**src/rtl/pad_alsaqr_bank_ctrl.sv**
```systemverilog
// Pad-bank controller: per-pad config registers loaded over valid/ready, break-before-make
// direction turnaround, and a synchronised, optionally debounced input path.
module pad_alsaqr_bank_ctrl #(
  parameter int NUM_PADS    = 32,
  parameter int TURN_CYC    = 2,
  parameter int SYNC_STAGES = 2,
  parameter int DEB_CYC     = 8,
  parameter int IDX_W       = (NUM_PADS > 1) ? $clog2(NUM_PADS) : 1
) (
  input  logic                  clk_i,
  input  logic                  rst_ni,
  input  logic                  cfg_valid_i,
  output logic                  cfg_ready_o,
  input  logic [IDX_W-1:0]      cfg_idx_i,
  input  logic                  cfg_oe_i,
  input  logic [1:0]            cfg_drv_i,
  input  logic                  cfg_puen_i,
  input  logic                  cfg_smt_i,
  output logic                  cfg_err_o,
  input  logic [NUM_PADS-1:0]   out_i,
  output logic [NUM_PADS-1:0]   in_o,
  output logic [NUM_PADS-1:0]   pad_oen_o,
  output logic [NUM_PADS-1:0]   pad_i_o,
  input  logic [NUM_PADS-1:0]   pad_o_i,
  output logic [2*NUM_PADS-1:0] pad_drv_o,
  output logic [NUM_PADS-1:0]   pad_puen_o,
  output logic [NUM_PADS-1:0]   pad_smt_o
);
  localparam int CNT_W = $clog2(TURN_CYC + 1);
  localparam int DEB_W = $clog2(DEB_CYC + 1);

  typedef enum logic {IDLE, TURN} state_e;

  state_e                state_q;
  logic [CNT_W-1:0]      cnt_q;
  logic [IDX_W-1:0]      tidx_q;
  logic                  toe_q;
  logic                  err_q;
  logic [NUM_PADS-1:0]   oen_q, puen_q, smt_q, pi_q, in_q, in_d;
  logic [2*NUM_PADS-1:0] drv_q;
  logic [NUM_PADS-1:0]   sync_q [SYNC_STAGES];
  logic [DEB_W-1:0]      deb_q  [NUM_PADS];
  logic [DEB_W-1:0]      deb_d  [NUM_PADS];
  logic [NUM_PADS-1:0]   s;

  logic accept, idx_ok, cur_out;

  assign accept = cfg_valid_i & (state_q == IDLE);
  assign idx_ok = (int'(cfg_idx_i) < NUM_PADS);

  always_comb begin
    cur_out = 1'b0;
    for (int p = 0; p < NUM_PADS; p++)
      if (int'(cfg_idx_i) == p) cur_out = ~oen_q[p];
  end

  // Config FSM: OEN is held high for TURN_CYC edges whenever a pad changes direction
  always_ff @(posedge clk_i) begin
    if (!rst_ni) begin
      state_q <= IDLE;
      cnt_q   <= '0;
      tidx_q  <= '0;
      toe_q   <= 1'b0;
      err_q   <= 1'b0;
      oen_q   <= '1;
      drv_q   <= '0;
      puen_q  <= '0;
      smt_q   <= '0;
    end else begin
      err_q <= accept & ~idx_ok;
      case (state_q)
        IDLE: begin
          if (accept && idx_ok) begin
            for (int p = 0; p < NUM_PADS; p++) begin
              if (int'(cfg_idx_i) == p) begin
                drv_q[2*p +: 2] <= cfg_drv_i;
                puen_q[p]       <= cfg_puen_i;
                smt_q[p]        <= cfg_smt_i;
                oen_q[p]        <= (cfg_oe_i == cur_out) ? ~cfg_oe_i : 1'b1;
              end
            end
            if (cfg_oe_i != cur_out) begin
              state_q <= TURN;
              cnt_q   <= CNT_W'(TURN_CYC);
              tidx_q  <= cfg_idx_i;
              toe_q   <= cfg_oe_i;
            end
          end
        end
        TURN: begin
          cnt_q <= cnt_q - 1'b1;
          if (cnt_q == CNT_W'(1)) begin
            for (int p = 0; p < NUM_PADS; p++)
              if (int'(tidx_q) == p) oen_q[p] <= ~toe_q;
            state_q <= IDLE;
          end
        end
        default: state_q <= IDLE;
      endcase
    end
  end

  // Input synchroniser
  always_ff @(posedge clk_i) begin
    if (!rst_ni) begin
      for (int i = 0; i < SYNC_STAGES; i++) sync_q[i] <= '0;
    end else begin
      sync_q[0] <= pad_o_i;
      for (int i = 1; i < SYNC_STAGES; i++) sync_q[i] <= sync_q[i-1];
    end
  end

  assign s = sync_q[SYNC_STAGES-1];

  // Debounce: a pad in turnaround is frozen with its run counter cleared
  always_comb begin
    in_d = in_q;
    for (int p = 0; p < NUM_PADS; p++) begin
      deb_d[p] = '0;
      if (!(state_q == TURN && int'(tidx_q) == p)) begin
        if (!smt_q[p]) begin
          in_d[p] = s[p];
        end else if (s[p] != in_q[p]) begin
          if (deb_q[p] == DEB_W'(DEB_CYC - 1)) in_d[p] = s[p];
          else deb_d[p] = deb_q[p] + 1'b1;
        end
      end
    end
  end

  always_ff @(posedge clk_i) begin
    if (!rst_ni) begin
      in_q <= '0;
      pi_q <= '0;
      for (int p = 0; p < NUM_PADS; p++) deb_q[p] <= '0;
    end else begin
      in_q <= in_d;
      pi_q <= out_i;
      for (int p = 0; p < NUM_PADS; p++) deb_q[p] <= deb_d[p];
    end
  end

  assign cfg_ready_o = (state_q == IDLE);
  assign cfg_err_o   = err_q;
  assign in_o        = in_q;
  assign pad_oen_o   = oen_q;
  assign pad_i_o     = pi_q;
  assign pad_drv_o   = drv_q;
  assign pad_puen_o  = puen_q;
  assign pad_smt_o   = smt_q;

endmodule

```
**config.mk**
```make
export PLATFORM = asap7
export DESIGN_NAME = pad_alsaqr_bank_ctrl
export DESIGN_NICKNAME = d
export VERILOG_FILES = /design/src/rtl/pad_alsaqr_bank_ctrl.sv
export SDC_FILE = /design/constraint.sdc
export NUM_CORES = 1
export LEC_CHECK = 0
export ABC_AREA = 1
export ABC_CLOCK_PERIOD_IN_PS = 680
export BUFFER_PORTS_ARGS = -buffer_cell BUFx4_ASAP7_75t_R
export CAP_MARGIN = 40
export CELL_PAD_IN_SITES_DETAIL_PLACEMENT = 0
export CELL_PAD_IN_SITES_GLOBAL_PLACEMENT = 1
export CORE_ASPECT_RATIO = 2
export CORE_MARGIN = 3
export CORE_UTILIZATION = 35
export CORNER = BC
export DETAILED_ROUTE_END_ITERATION = 10
export PLACE_DENSITY_LB_ADDON = 0.1
export SLEW_MARGIN = 15
export SYNTH_ARGS = -nofsm -noshare
export SYNTH_HDL_FRONTEND = slang
export SYNTH_SLANG_ARGS = --single-unit
```
**constraint.sdc**
```tcl
# times in ps, capacitances in fF
create_clock -name clk_i -period 680 [get_ports clk_i]
set_input_delay 136 -clock clk_i [delete_from_list [all_inputs] [get_ports clk_i]]
set_output_delay 136 -clock clk_i [all_outputs]
set_load 1 [all_outputs]
```
* After elaboration in Yosys (flattened, before gate mapping)
Memories as Yosys holds them, arrays and structs flattened. Cells that the tools add are included.
Storage, ports and cells: input port bits 77, output and inout bits 226, word-level logic and storage cells 1061, RAM bits 192, memories 2, flip-flop bits (word level) 233
Memories:
- deb_q | depth 32, bits a word 4, rd ports 32, clocked after memory_dff 0, write ports 32, RTL line 42 | logic [DEB_W-1:0] deb_q [NUM_PADS];
- sync_q | depth 2, bits a word 32, rd ports 2, clocked after memory_dff 0, write ports 2, RTL line 41 | logic [NUM_PADS-1:0] sync_q [SYNC_STAGES];
Operators by class: multiplexer cells 367, reduce and logical (&&, ||, !) cells 132, bitwise operators 102, add/sub/neg operators 33, eq/ne operators 260
Operators by type and width (number):
- 2-to-1 mux 4 bit | 160
- inequality test 2 x 1 -> 1 bit, second input constant | 131
- 2-to-1 mux 1 bit | 198
- AND reduction 3 bit | 65
- equality test 5 bit, second input constant | 32
- adder 4 x 1 -> 4 bit, second input constant | 32
- equality test 4 x 3 -> 1 bit, second input constant | 32
- 2-to-1 mux 32 bit | 4
- AND reduction 4 bit | 32
- equality test 5 x 4 -> 1 bit, second input constant | 16
- inverter 1 bit | 67
- one-hot mux 32 bit (2 select lines) | 1
- equality test 5 x 3 -> 1 bit, second input constant | 8
- OR 1 bit | 34
- inequality test 1 bit | 33
- logical AND 1 bit | 32
- equality test 5 x 2 -> 1 bit, second input constant | 4
- equality test 5 x 1 -> 1 bit, second input constant | 2
- zero test 5 bit | 2
- 2-to-1 mux 2 bit | 2
- one-hot mux 2 bit (2 select lines) | 1
- equality test 2 x 1 -> 1 bit, second input constant | 1
- one-hot mux 1 bit (2 select lines) | 1
- AND reduction 2 bit | 1
- 3 further kinds | 3

* Depth between registers and ports, before layout
Gate-level depths: netlist of the first run.
depth in word-level cells 38, gate-level depth with buffers 16, gate-level depth less buffers 15

* Least setup slack after synthesis of the first run
No wires, ideal clock.
path type in2reg, start input cfg_idx_i[4], end register state_q, stages 12, arrival time 345.5 ps, required time 664.9 ps, path slack 319.4 ps, path buffers 2, path through BUFx6f -> BUFx3 -> OR5x1 -> OA21x2 -> NAND3x1 -> INVx1 -> NAND2x1 -> AOI21x1 -> NAND2x2 -> INVx4 -> NOR2x1 -> OA21x2
Between the ends: word-level cells in the longest chain between the ends 37, elaborated cells between the ends (all ways) 68, classes of those cells 32 x eq/ne; 35 x mux; 1 x reduce/logical
RTL lines:
- from (decl) | RTL line 14 | input logic [IDX_W-1:0] cfg_idx_i,
- zero test 5 bit | RTL line 54 | if (int'(cfg_idx_i) == p) cur_out = ~oen_q[p];
- 2-to-1 mux 1 bit (31 in series) | RTL line 54
- 2-to-1 mux 1 bit (*) | RTL line 54
- inequality test 1 bit (*) | RTL line 82 | if (cfg_oe_i != cur_out) begin
- 2-to-1 mux 1 bit (*) | RTL line 82
- 2-to-1 mux 1 bit (*) | RTL line 73 | if (accept && idx_ok) begin
- one-hot mux 1 bit (2 select lines) (*) | RTL line 71 | case (state_q)
- to (signal assigned) | RTL line 83 | state_q <= TURN;
- to (signal assigned) | RTL line 95 | state_q <= IDLE;
- to (signal assigned) | RTL line 98 | default: state_q <= IDLE;
- to (decl) | RTL line 34 | state_e state_q;
Every way passes the cells marked *; elsewhere a longest branch is shown, timed or not. A chain may end at the register's enable or synchronous reset.

* Worst setup path after layout of the first run
start input cfg_idx_i[4], end register oen_q[30] (netlist: pad_oen_o[30])
Between the ends: word-level cells in the longest chain between the ends 38, elaborated cells between the ends (all ways) 71, classes of those cells 33 x eq/ne; 36 x mux; 2 x reduce/logical
RTL lines:
- zero test 5 bit | RTL line 54
- 2-to-1 mux 1 bit (32 in series) | RTL line 54
- equality test 1 bit | RTL line 79 | oen_q[p] <= (cfg_oe_i == cur_out) ? ~cfg_oe_i : 1'b1;
- 2-to-1 mux 1 bit | RTL line 79
- 2-to-1 mux 1 bit | RTL line 75 | if (int'(cfg_idx_i) == p) begin
- 2-to-1 mux 32 bit | RTL line 73
- one-hot mux 32 bit (2 select lines) | RTL line 71
- to (signal, indexed assignment) | RTL line 79
- to (decl) | RTL line 39 | logic [NUM_PADS-1:0] oen_q, puen_q, smt_q, pi_q, in_q, in_d;
Several ways; a longest one is shown, not always the timed one. The select of a mux whose other input is x is not followed.

==> flow_summary.toml, run 1 <==
[place]
post-place-ws_ps = 247.1
portBuffers = 301
dpl_cell_area_um2 = 295.9
place_hpwl_um = 5292
gp_congestion = 0.5618

[grt]
grt_pass1_vias = 16320
grt_usage = 0.07081
grt_max_degree = 145
grt_overflow_total = 0
grt_pass1_wl_um = 10010

[synthesis]
syn_area_per_cell_um2 = 0.1296
synth_nets = 2107
synth_ff_type = "DFFHQNx1"
syn_area_um2 = 263.1
ys_top_cells_by_count = "425 x DFFHQNx1, 367 x INVx1, 252 x NAND2x1"
ys.warnings.count = 1
synth.most_common_cell = "DFFHQNx1"
yosysTopAreaCellShare = 0.4711
yosysSeqAreaShare = 0.4711
ys_types = 35
synth.area.top_cells = "DFFHQNx1 47%, NAND2x1 8.4%, INVx1 6.1%"
netlist_instances = 2030
synth_top_cell_by_area = "DFFHQNx1"
ys_ff_latch = 425
postSynth.asyncResetShare = 0

[detailed_routing]
routed_via_density = 6.792
postRouteAntennaNets = 0
routed_wl_um = 6942
dr.pass1.iters = 4
drtIter0Drc = 390
routedWlPerCell_um = 2.699
drc = 0
vias = 17470

[cells_and_area]
drive_above_1_share = 0.2819
fin_nets = 2352
area_growth_pct = 15.92
final_area_um2 = 305.0
fin_util = 0.4115
n_antenna_cell = 0

[sta]
final-setup-viol-count = 0
period_needed_ps = 372.8
skew_ps = 7.502
rsz0062_at_grt = "no"
setup_slack_ps = 307.2
fmax_ghz = 2.682
totalNegativeSetupSlack_ps = 0
slew_violations = 0
tightest_slew_ps = 224.5
finalCritPeriodShare = 0.5483
finalHoldViolations = 0
max_slew_margin = 0.2985

[power_and_ir_drop]
ir_worst_vdd_uv = 2207
p_per_area_nw_per_um2 = 5914
leakage_nw = 197.5
finalPower_mw = 1.804

[worst_setup_path]
cpMostUsedCell = "NOR2x1"
worstPathArrival_ps = 427
crit_type = "in -> reg"
critPathCaptureType = "flip-flop"
start_kind = "input port"
path_cells = "BUFx4 > INVx2 > NAND3x1 > NOR2x1 > NOR2x1 > NAND2x1 > OAI21x1 > NAND3x1 > AOI21x1 > NAND2x1 > AOI21x1 > NOR2x1 > OA21x2 > OAI21x1"
crit_required_ps = 734
cpPeakStageDelay_ps = 65
crit_path_top_delay_cell = "OA21x2"
worst-path-max-fanout = 32

[floorplanning]
initial_core_util = 0.3549
die_area_um2 = 1137
rows = 142
coreArea_um2 = 741.2
die_y_um = 44.77
die_w_um = 25.39
ios = 303

[clock_network]
clk_pin_slew_ps = 18
hold_buffers = 0
clkSinkCount = 425
ctsHtreeMaxLevel = 1
numCtsBuffers = 21
cts_resized = 0
cts_root_buffer = "BUFx8"
cts_setup_buffers = 0
tritoncts = "done"
clock_path_buffers = 3
clk_latency_ps = 72

[status]
status = "completed"

[worst_hold_path]
hold_class = "reg -> reg"

[run]
maxCapViolations = 0
==> cells by family (layout without fill, tap and decap cells) <==
kind of cell           count (synthesis)  in the layout  synth area share
flip-flops                           425            425            0.4711
other                                  1              1         0.0001663
AND/OR/NAND/NOR                      746            746            0.2683
buffers and inverters                458            716           0.08945
AO/OA/AOI/OAI                        368            368            0.1515
XOR/XNOR                              32             32           0.01951
==> flip-flops by register name (all words and copies together) (netlist names) <==
name        cells
deb_q         128
pad_i_o        32
in_o           32
tidx_q          5
pad_smt_o      32
cnt_q           2
pad_drv_o      64
state_q         1
sync_q         64
pad_oen_o      32
toe_q           1
pad_puen_o     32
==> metrics by stage <==
| step | cells | hold WS (ps) |
|---|---|---|
| 6_report | 2572 | 26.63 |
| 3_5_place_dp | 2536 | 33.07 |
| 3_3_place_gp | 2535 | 32.94 |
| 5_1_grt | 2572 | 28.16 |
| 2_1_floorplan | 2030 | 32.84 |
| 4_1_cts | 2572 | 28.83 |
==> worst max-delay path: cells and delay by family <==
kind	cells	cell delay, ps
buf+inv	2	54
simple gates	7	87
compound gates	5	130
==> power by group <==
| part | leakage (nW) | internal, mW | switching, mW | total [mW] |
|---|---|---|---|---|
| registers | 68.4 | 0.960 | 0.0145 | 0.974 |
| logic | 121 | 0.0684 | 0.0820 | 0.151 |
| clock network | 8.47 | 0.337 | 0.342 | 0.679 |
==> final cells by class <==
type | count | area [µm²]
clock inverter | 8 | 1.196
tap | 284 | 8.281
clock buffer | 28 | 7.859
sequential | 425 | 123.9
fill | 3572 | 436.2
timing repair buffer | 306 | 31.51
multi-input combinational | 1146 | 115.6
inverter | 374 | 16.56
tie | 1 | 0.04374
==> worst paths after layout <==
kind                                          startpoint                          to  slack [ps]  depth (start not counted)
worst max-delay path                        cfg_idx_i[4]  pad_oen_o[30]$_SDFFE_PN1P_         307                         14
worst max register to register        state_q$_SDFF_PN0_  pad_oen_o[24]$_SDFFE_PN1P_         376                          6
worst min-delay path            sync_q[0][19]$_SDFF_PN0_    sync_q[0][51]$_SDFF_PN0_          27                          1
worst min register to register  sync_q[0][19]$_SDFF_PN0_    sync_q[0][51]$_SDFF_PN0_          27                          1
==> layout by cell type (no fill, tap or decap), types with 43 or more instances in the layout <==
| cell | count |
|---|---|
| NAND2x1 | 252 |
| DFFHQNx1 | 424 |
| INVx1 | 366 |
| AND3x1 | 140 |
| NAND3x1 | 43 |
| AOI21x1 | 66 |
| NOR2x1 | 108 |
| OA211x2 | 130 |
| AND4x1 | 51 |
| BUFx4 | 301 |
| AND2x2 | 115 |
| OAI21x1 | 55 |
| AO21x1 | 106 |
==> per-layer routing <==
metal,vias to the layer above,GRT usage,wire (µm)
M1,6992,-,-
M2,9579,0.1455,2618
M3,770,0.1427,3239
M4,126,0.04168,885
M5,2,0.01500,198
M6,0,0,0
M7,-,0,0
Power figures use the tool's default switching activity.
==> run 2, diff against run 1 <==
- ABC_CLOCK_PERIOD_IN_PS: 680 -> 360
- clock period: 680 -> 360 ps (I/O delays scaled with it)
==> flow_summary.toml, run 2 (same netlist as run 1, synthesis figures left out) <==
[status]
status = "completed"

[worst_setup_path]
worstPathArrival_ps = 225
critPathCaptureType = "output pin"
crit_type = "reg -> out"
crit_path_top_delay_cell = "BUFx3"
path_cells = "BUFx3 > BUFx4"
crit_required_ps = 288
cpPeakStageDelay_ps = 55
start_kind = "flip-flop"
worst-path-max-fanout = 43

[clock_network]
clk_pin_slew_ps = 22
cts_setup_buffers = 0
numCtsBuffers = 21
tritoncts = "done"
cts_root_buffer = "BUFx8"
clkSinkCount = 425
hold_buffers = 0
ctsHtreeMaxLevel = 1
clk_latency_ps = 73
cts_resized = 0
clock_path_buffers = 3

[detailed_routing]
dr.pass1.iters = 6
vias = 17650
routedWlPerCell_um = 2.753
routed_via_density = 6.831
drtIter0Drc = 283
postRouteAntennaNets = 0
drc = 0
routed_wl_um = 7113

[sta]
tightest_slew_ps = 131.1
max_slew_margin = 0.5904
final-setup-viol-count = 0
fmax_ghz = 3.365
period_needed_ps = 297.2
finalCritPeriodShare = 0.8255
totalNegativeSetupSlack_ps = 0
finalHoldViolations = 0
rsz0062_at_grt = "no"
skew_ps = 8.901
slew_violations = 0

[cells_and_area]
final_common_cell = "DFFHQNx1"
final_cell_mix = "424 x DFFHQNx1, 366 x INVx1, 301 x BUFx4, 252 x NAND2x1, 140 x AND3x1"
area_growth_pct = 16.31
n_antenna_cell = 0
multi_input_area_um2 = 115.6
largest_register_ffs = 128
top_register = "deb_q"
nFillCells = 3668
final_area_um2 = 306.0
drive_above_1_share = 0.2857
fin_nets = 2364
register_area_um2 = 123.9

[power_and_ir_drop]
p_per_area_nw_per_um2 = 11120
finalPower_mw = 3.403
ir_worst_vdd_uv = 4188
leakage_nw = 198.3

[place]
gp_congestion = 0.5840
portBuffers = 301
place_hpwl_um = 5501
dpl_cell_area_um2 = 297.0

[grt]
grt_overflow_total = 0
grt_usage = 0.07276
grt_max_degree = 58
grt_pass1_wl_um = 10250
grt_pass1_vias = 16470

[floorplanning]
initial_core_util = 0.3549
die_area_um2 = 1137
rows = 142
coreArea_um2 = 741.2
die_y_um = 44.77
die_w_um = 25.39
ios = 303

[run]
maxCapViolations = 0

[worst_hold_path]
hold_class = "in -> reg"
run 2: cell types whose count changed in the layout (fill, tap and decap cells not counted), sizes merged:
cell  delta
BUF     +11
INV      +1
run 2: path summary, 6_finish.rpt:
kind | startpoint | end | slack [ps] | cells past startpoint
worst max-delay path | state_q$_SDFF_PN0_ | cfg_ready_o | 63 | 2
worst min-delay path | out_i[15] | pad_i_o[15]$_SDFF_PN0_ | 11 | 2
worst max register to register | tidx_q[1]$_SDFFE_PN0P_ | deb_q[1][10]$_SDFF_PP0_ | 96 | 6
worst min register to register | sync_q[0][7]$_SDFF_PN0_ | sync_q[0][39]$_SDFF_PN0_ | 29 | 1
run 2: per-layer routing:
layer  GRT usage  up-vias  routed length, µm
M7             0        -                  0
M6             0        0                  0
M5       0.01843        4                260
M4       0.04090      141                855
M3        0.1469      794               3337
M2        0.1483     9696               2659
M1             -     7016                  -
run 2: cell type report:
class                           count  share of cell area
Tap cell                          284             0.02706
Sequential cell                   425              0.4051
Multi-Input combinational cell   1146              0.3777
Inverter                          374             0.05413
Tie cell                            1           0.0001429
Clock buffer                       27             0.02492
Clock inverter                      9            0.004384
Timing Repair Buffer              318              0.1066
run 2: where the power goes:
group	total, mW	switching, mW	internal, mW
registers	1.84	0.0272	1.81
logic	0.288	0.156	0.133
clock network	1.28	0.654	0.622
total	3.40	0.837	2.57
run 2: through the flow:
stage / hold WS (ps) / instances / utilization / worst slack, ps
after floorplan: 32.84 / 2030 / - / 63.43
after detailed placement: 33.02 / 2548 / 0.4007 / 20.65
after global placement: 32.93 / 2548 / 0.4007 / 21.25
final: 11.33 / 2584 / 0.4128 / 62.84
after global routing: 6.479 / 2584 / 0.4128 / 51.22
after CTS: 4.419 / 2584 / 0.4128 / 53.31
run 2: critical path: cells and delay by family (launching register included):
kind	cells	cell delay, ps
buffers and inverters	2	93
DFF	1	51
==> run 3, diff against run 2 <==
- ABC_CLOCK_PERIOD_IN_PS: 360 -> 280
- clock period: 360 -> 280 ps (I/O delays scaled with it)
==> flow_summary.toml, run 3 (same netlist as run 1, synthesis figures left out) <==
[clock_network]
clk_pin_slew_ps = 32
numCtsBuffers = 21
cts_setup_buffers = 0
clkSinkCount = 425
tritoncts = "done"
ctsHtreeMaxLevel = 1
clock_path_buffers = 3
cts_root_buffer = "BUFx8"
clk_latency_ps = 75

[floorplanning]
die_w_um = 25.39
rows = 142
initial_core_util = 0.3549
coreArea_um2 = 741.2
ios = 303
die_y_um = 44.77
die_area_um2 = 1137

[detailed_routing]
routed_via_density = 6.629
routedWlPerCell_um = 2.593
drtIter0Drc = 397
dr_wl_m3_um = 3287
drc = 0
wl_m4_um = 907
vias = 18010
postRouteAntennaNets = 0
wl_m2_um = 2650
routed_wl_um = 7044
dr.pass1.iters = 4

[sta]
skew_ps = 12.11
fmax_ghz = 3.759
final-setup-viol-count = 0
period_needed_ps = 266.0
slew_violations = 0
whs_ps = 8.068
max_slew_margin = 0.6273
rsz0062_at_grt = "no"
finalCritPeriodShare = 0.9501
tightest_slew_ps = 119.3
finalHoldViolations = 0

[cells_and_area]
largest_register_ffs = 128
fin_nets = 2498
drive_above_1_share = 0.3247
final_cell_mix = "424 x DFFHQNx1, 366 x INVx1, 301 x BUFx4, 252 x NAND2x1, 140 x AND3x1"
area_growth_pct = 20.62
n_antenna_cell = 0
top_register = "deb_q"
final_area_um2 = 317.3
final_common_cell = "DFFHQNx1"

[worst_setup_path]
crit_required_ps = 224
r2r_start = "state_q$_SDFF_PN0_"
critPathCaptureType = "output pin"
r2r_cells = 5
rrSetupSlack_ps = 23
start_kind = "flip-flop"
crit_type = "reg -> out"
worst-path-max-fanout = 31
worstPathArrival_ps = 210
reg2reg_to = "pad_oen_o[30]$_SDFFE_PN1P_"

[worst_hold_path]
whs_endpoint = "pad_i_o[14]$_SDFF_PN0_"
hold_class = "in -> reg"
holdPathStages = 3
hold_start = "out_i[14]"

[power_and_ir_drop]
p_per_area_nw_per_um2 = 14050
leakage_nw = 208.9
ir_worst_vdd_uv = 6897
finalPower_mw = 4.460

[run]
maxCapViolations = 0

[status]
status = "completed"

[place]
gp_congestion = 0.5783
place_hpwl_um = 5440
portBuffers = 301
dpl_cell_area_um2 = 303.6

[grt]
grt_usage = 0.07192
grt_max_degree = 44
grt_pass1_wl_um = 10190
grt_pass1_vias = 16830
grt_overflow_total = 0
## run 3: cell count changes in the layout (fill, tap and decap cells not counted)
| cell | previous run | this run |
|---|---|---|
| INVx5 | 2 | 1 |
| INVx6 | 1 | 0 |
| CKINVDCx5p33 | 1 | 0 |
| BUFx3 | 10 | 72 |
| BUFx12 | 3 | 1 |
| BUFx2 | 1 | 66 |
| BUFx6f | 7 | 14 |
| INVx3 | 6 | 5 |
| BUFx24 | 1 | 3 |
| BUFx4f | 1 | 4 |
## run 3: how the worst max path moves through the flow
stage / startpoint / endpoint / slack (ps) / cells after the start
2_1_floorplan: cfg_idx_i[4] / state_q$_SDFF_PN0_ / 0.5 / 13
4_1_cts: state_q$_SDFF_PN0_ / cfg_ready_o / 8 / 2
3_5_place_dp: cfg_idx_i[1] / tidx_q[3]$_SDFFE_PN0P_ / -23 / 17
3_3_place_gp: cfg_idx_i[1] / tidx_q[3]$_SDFFE_PN0P_ / -22 / 17
6_report: state_q$_SDFF_PN0_ / cfg_ready_o / 14 / 2
5_1_grt: state_q$_SDFF_PN0_ / cfg_ready_o / 2 / 2
## run 3: power by group
| group | internal, mW | leakage, nW | switching (mW) |
|---|---|---|---|
| logic | 0.203 | 132 | 0.216 |
| registers | 2.33 | 68.4 | 0.0307 |
| clock network | 0.856 | 8.74 | 0.823 |
## run 3: per-layer routing
metal  track usage  up-vias  share of wire
M1               -     7283              -
M2          0.1492     9771           0.38
M3          0.1447      840           0.47
M4         0.04104      115           0.13
M5         0.01538        2          0.028
M6               0        0              0
M7               0        -              0
## run 3: repair_timing
item                       in CTS  in global routing
hold endpoints to repair       64                  0
hold buffers                   64                  0
gates resized for setup         0                  2
setup endpoints to repair       0                  1
## run 3: layout make-up
class / instances / area (µm²)
multi-input cells: 1146 / 115.6
inverters: 374 / 16.56
clock inverters: 5 / 0.7290
repair buffers: 452 / 43.84
flip-flops and latches: 425 / 123.9
well taps: 284 / 8.281
fillers: 3630 / 423.9
tie cells: 1 / 0.04374
clock buffers: 30 / 8.340
## run 3: metrics by stage
step                      cells  TNS (ps)  utilization  setup WS [ps]
final                      2717         0       0.4281          13.96
after global placement     2618    -725.7       0.4096         -21.60
after floorplan            2030         0            -         0.4788
after detailed placement   2618    -739.9       0.4096         -22.87
after CTS                  2717         0       0.4281          7.538
after global routing       2717         0       0.4281          2.071
## run 3: worst max-delay path, stage by stage, from the launching register on
cell and delay [ps]:
DFFHQNx2 57, BUFx4f 32, BUFx4 34
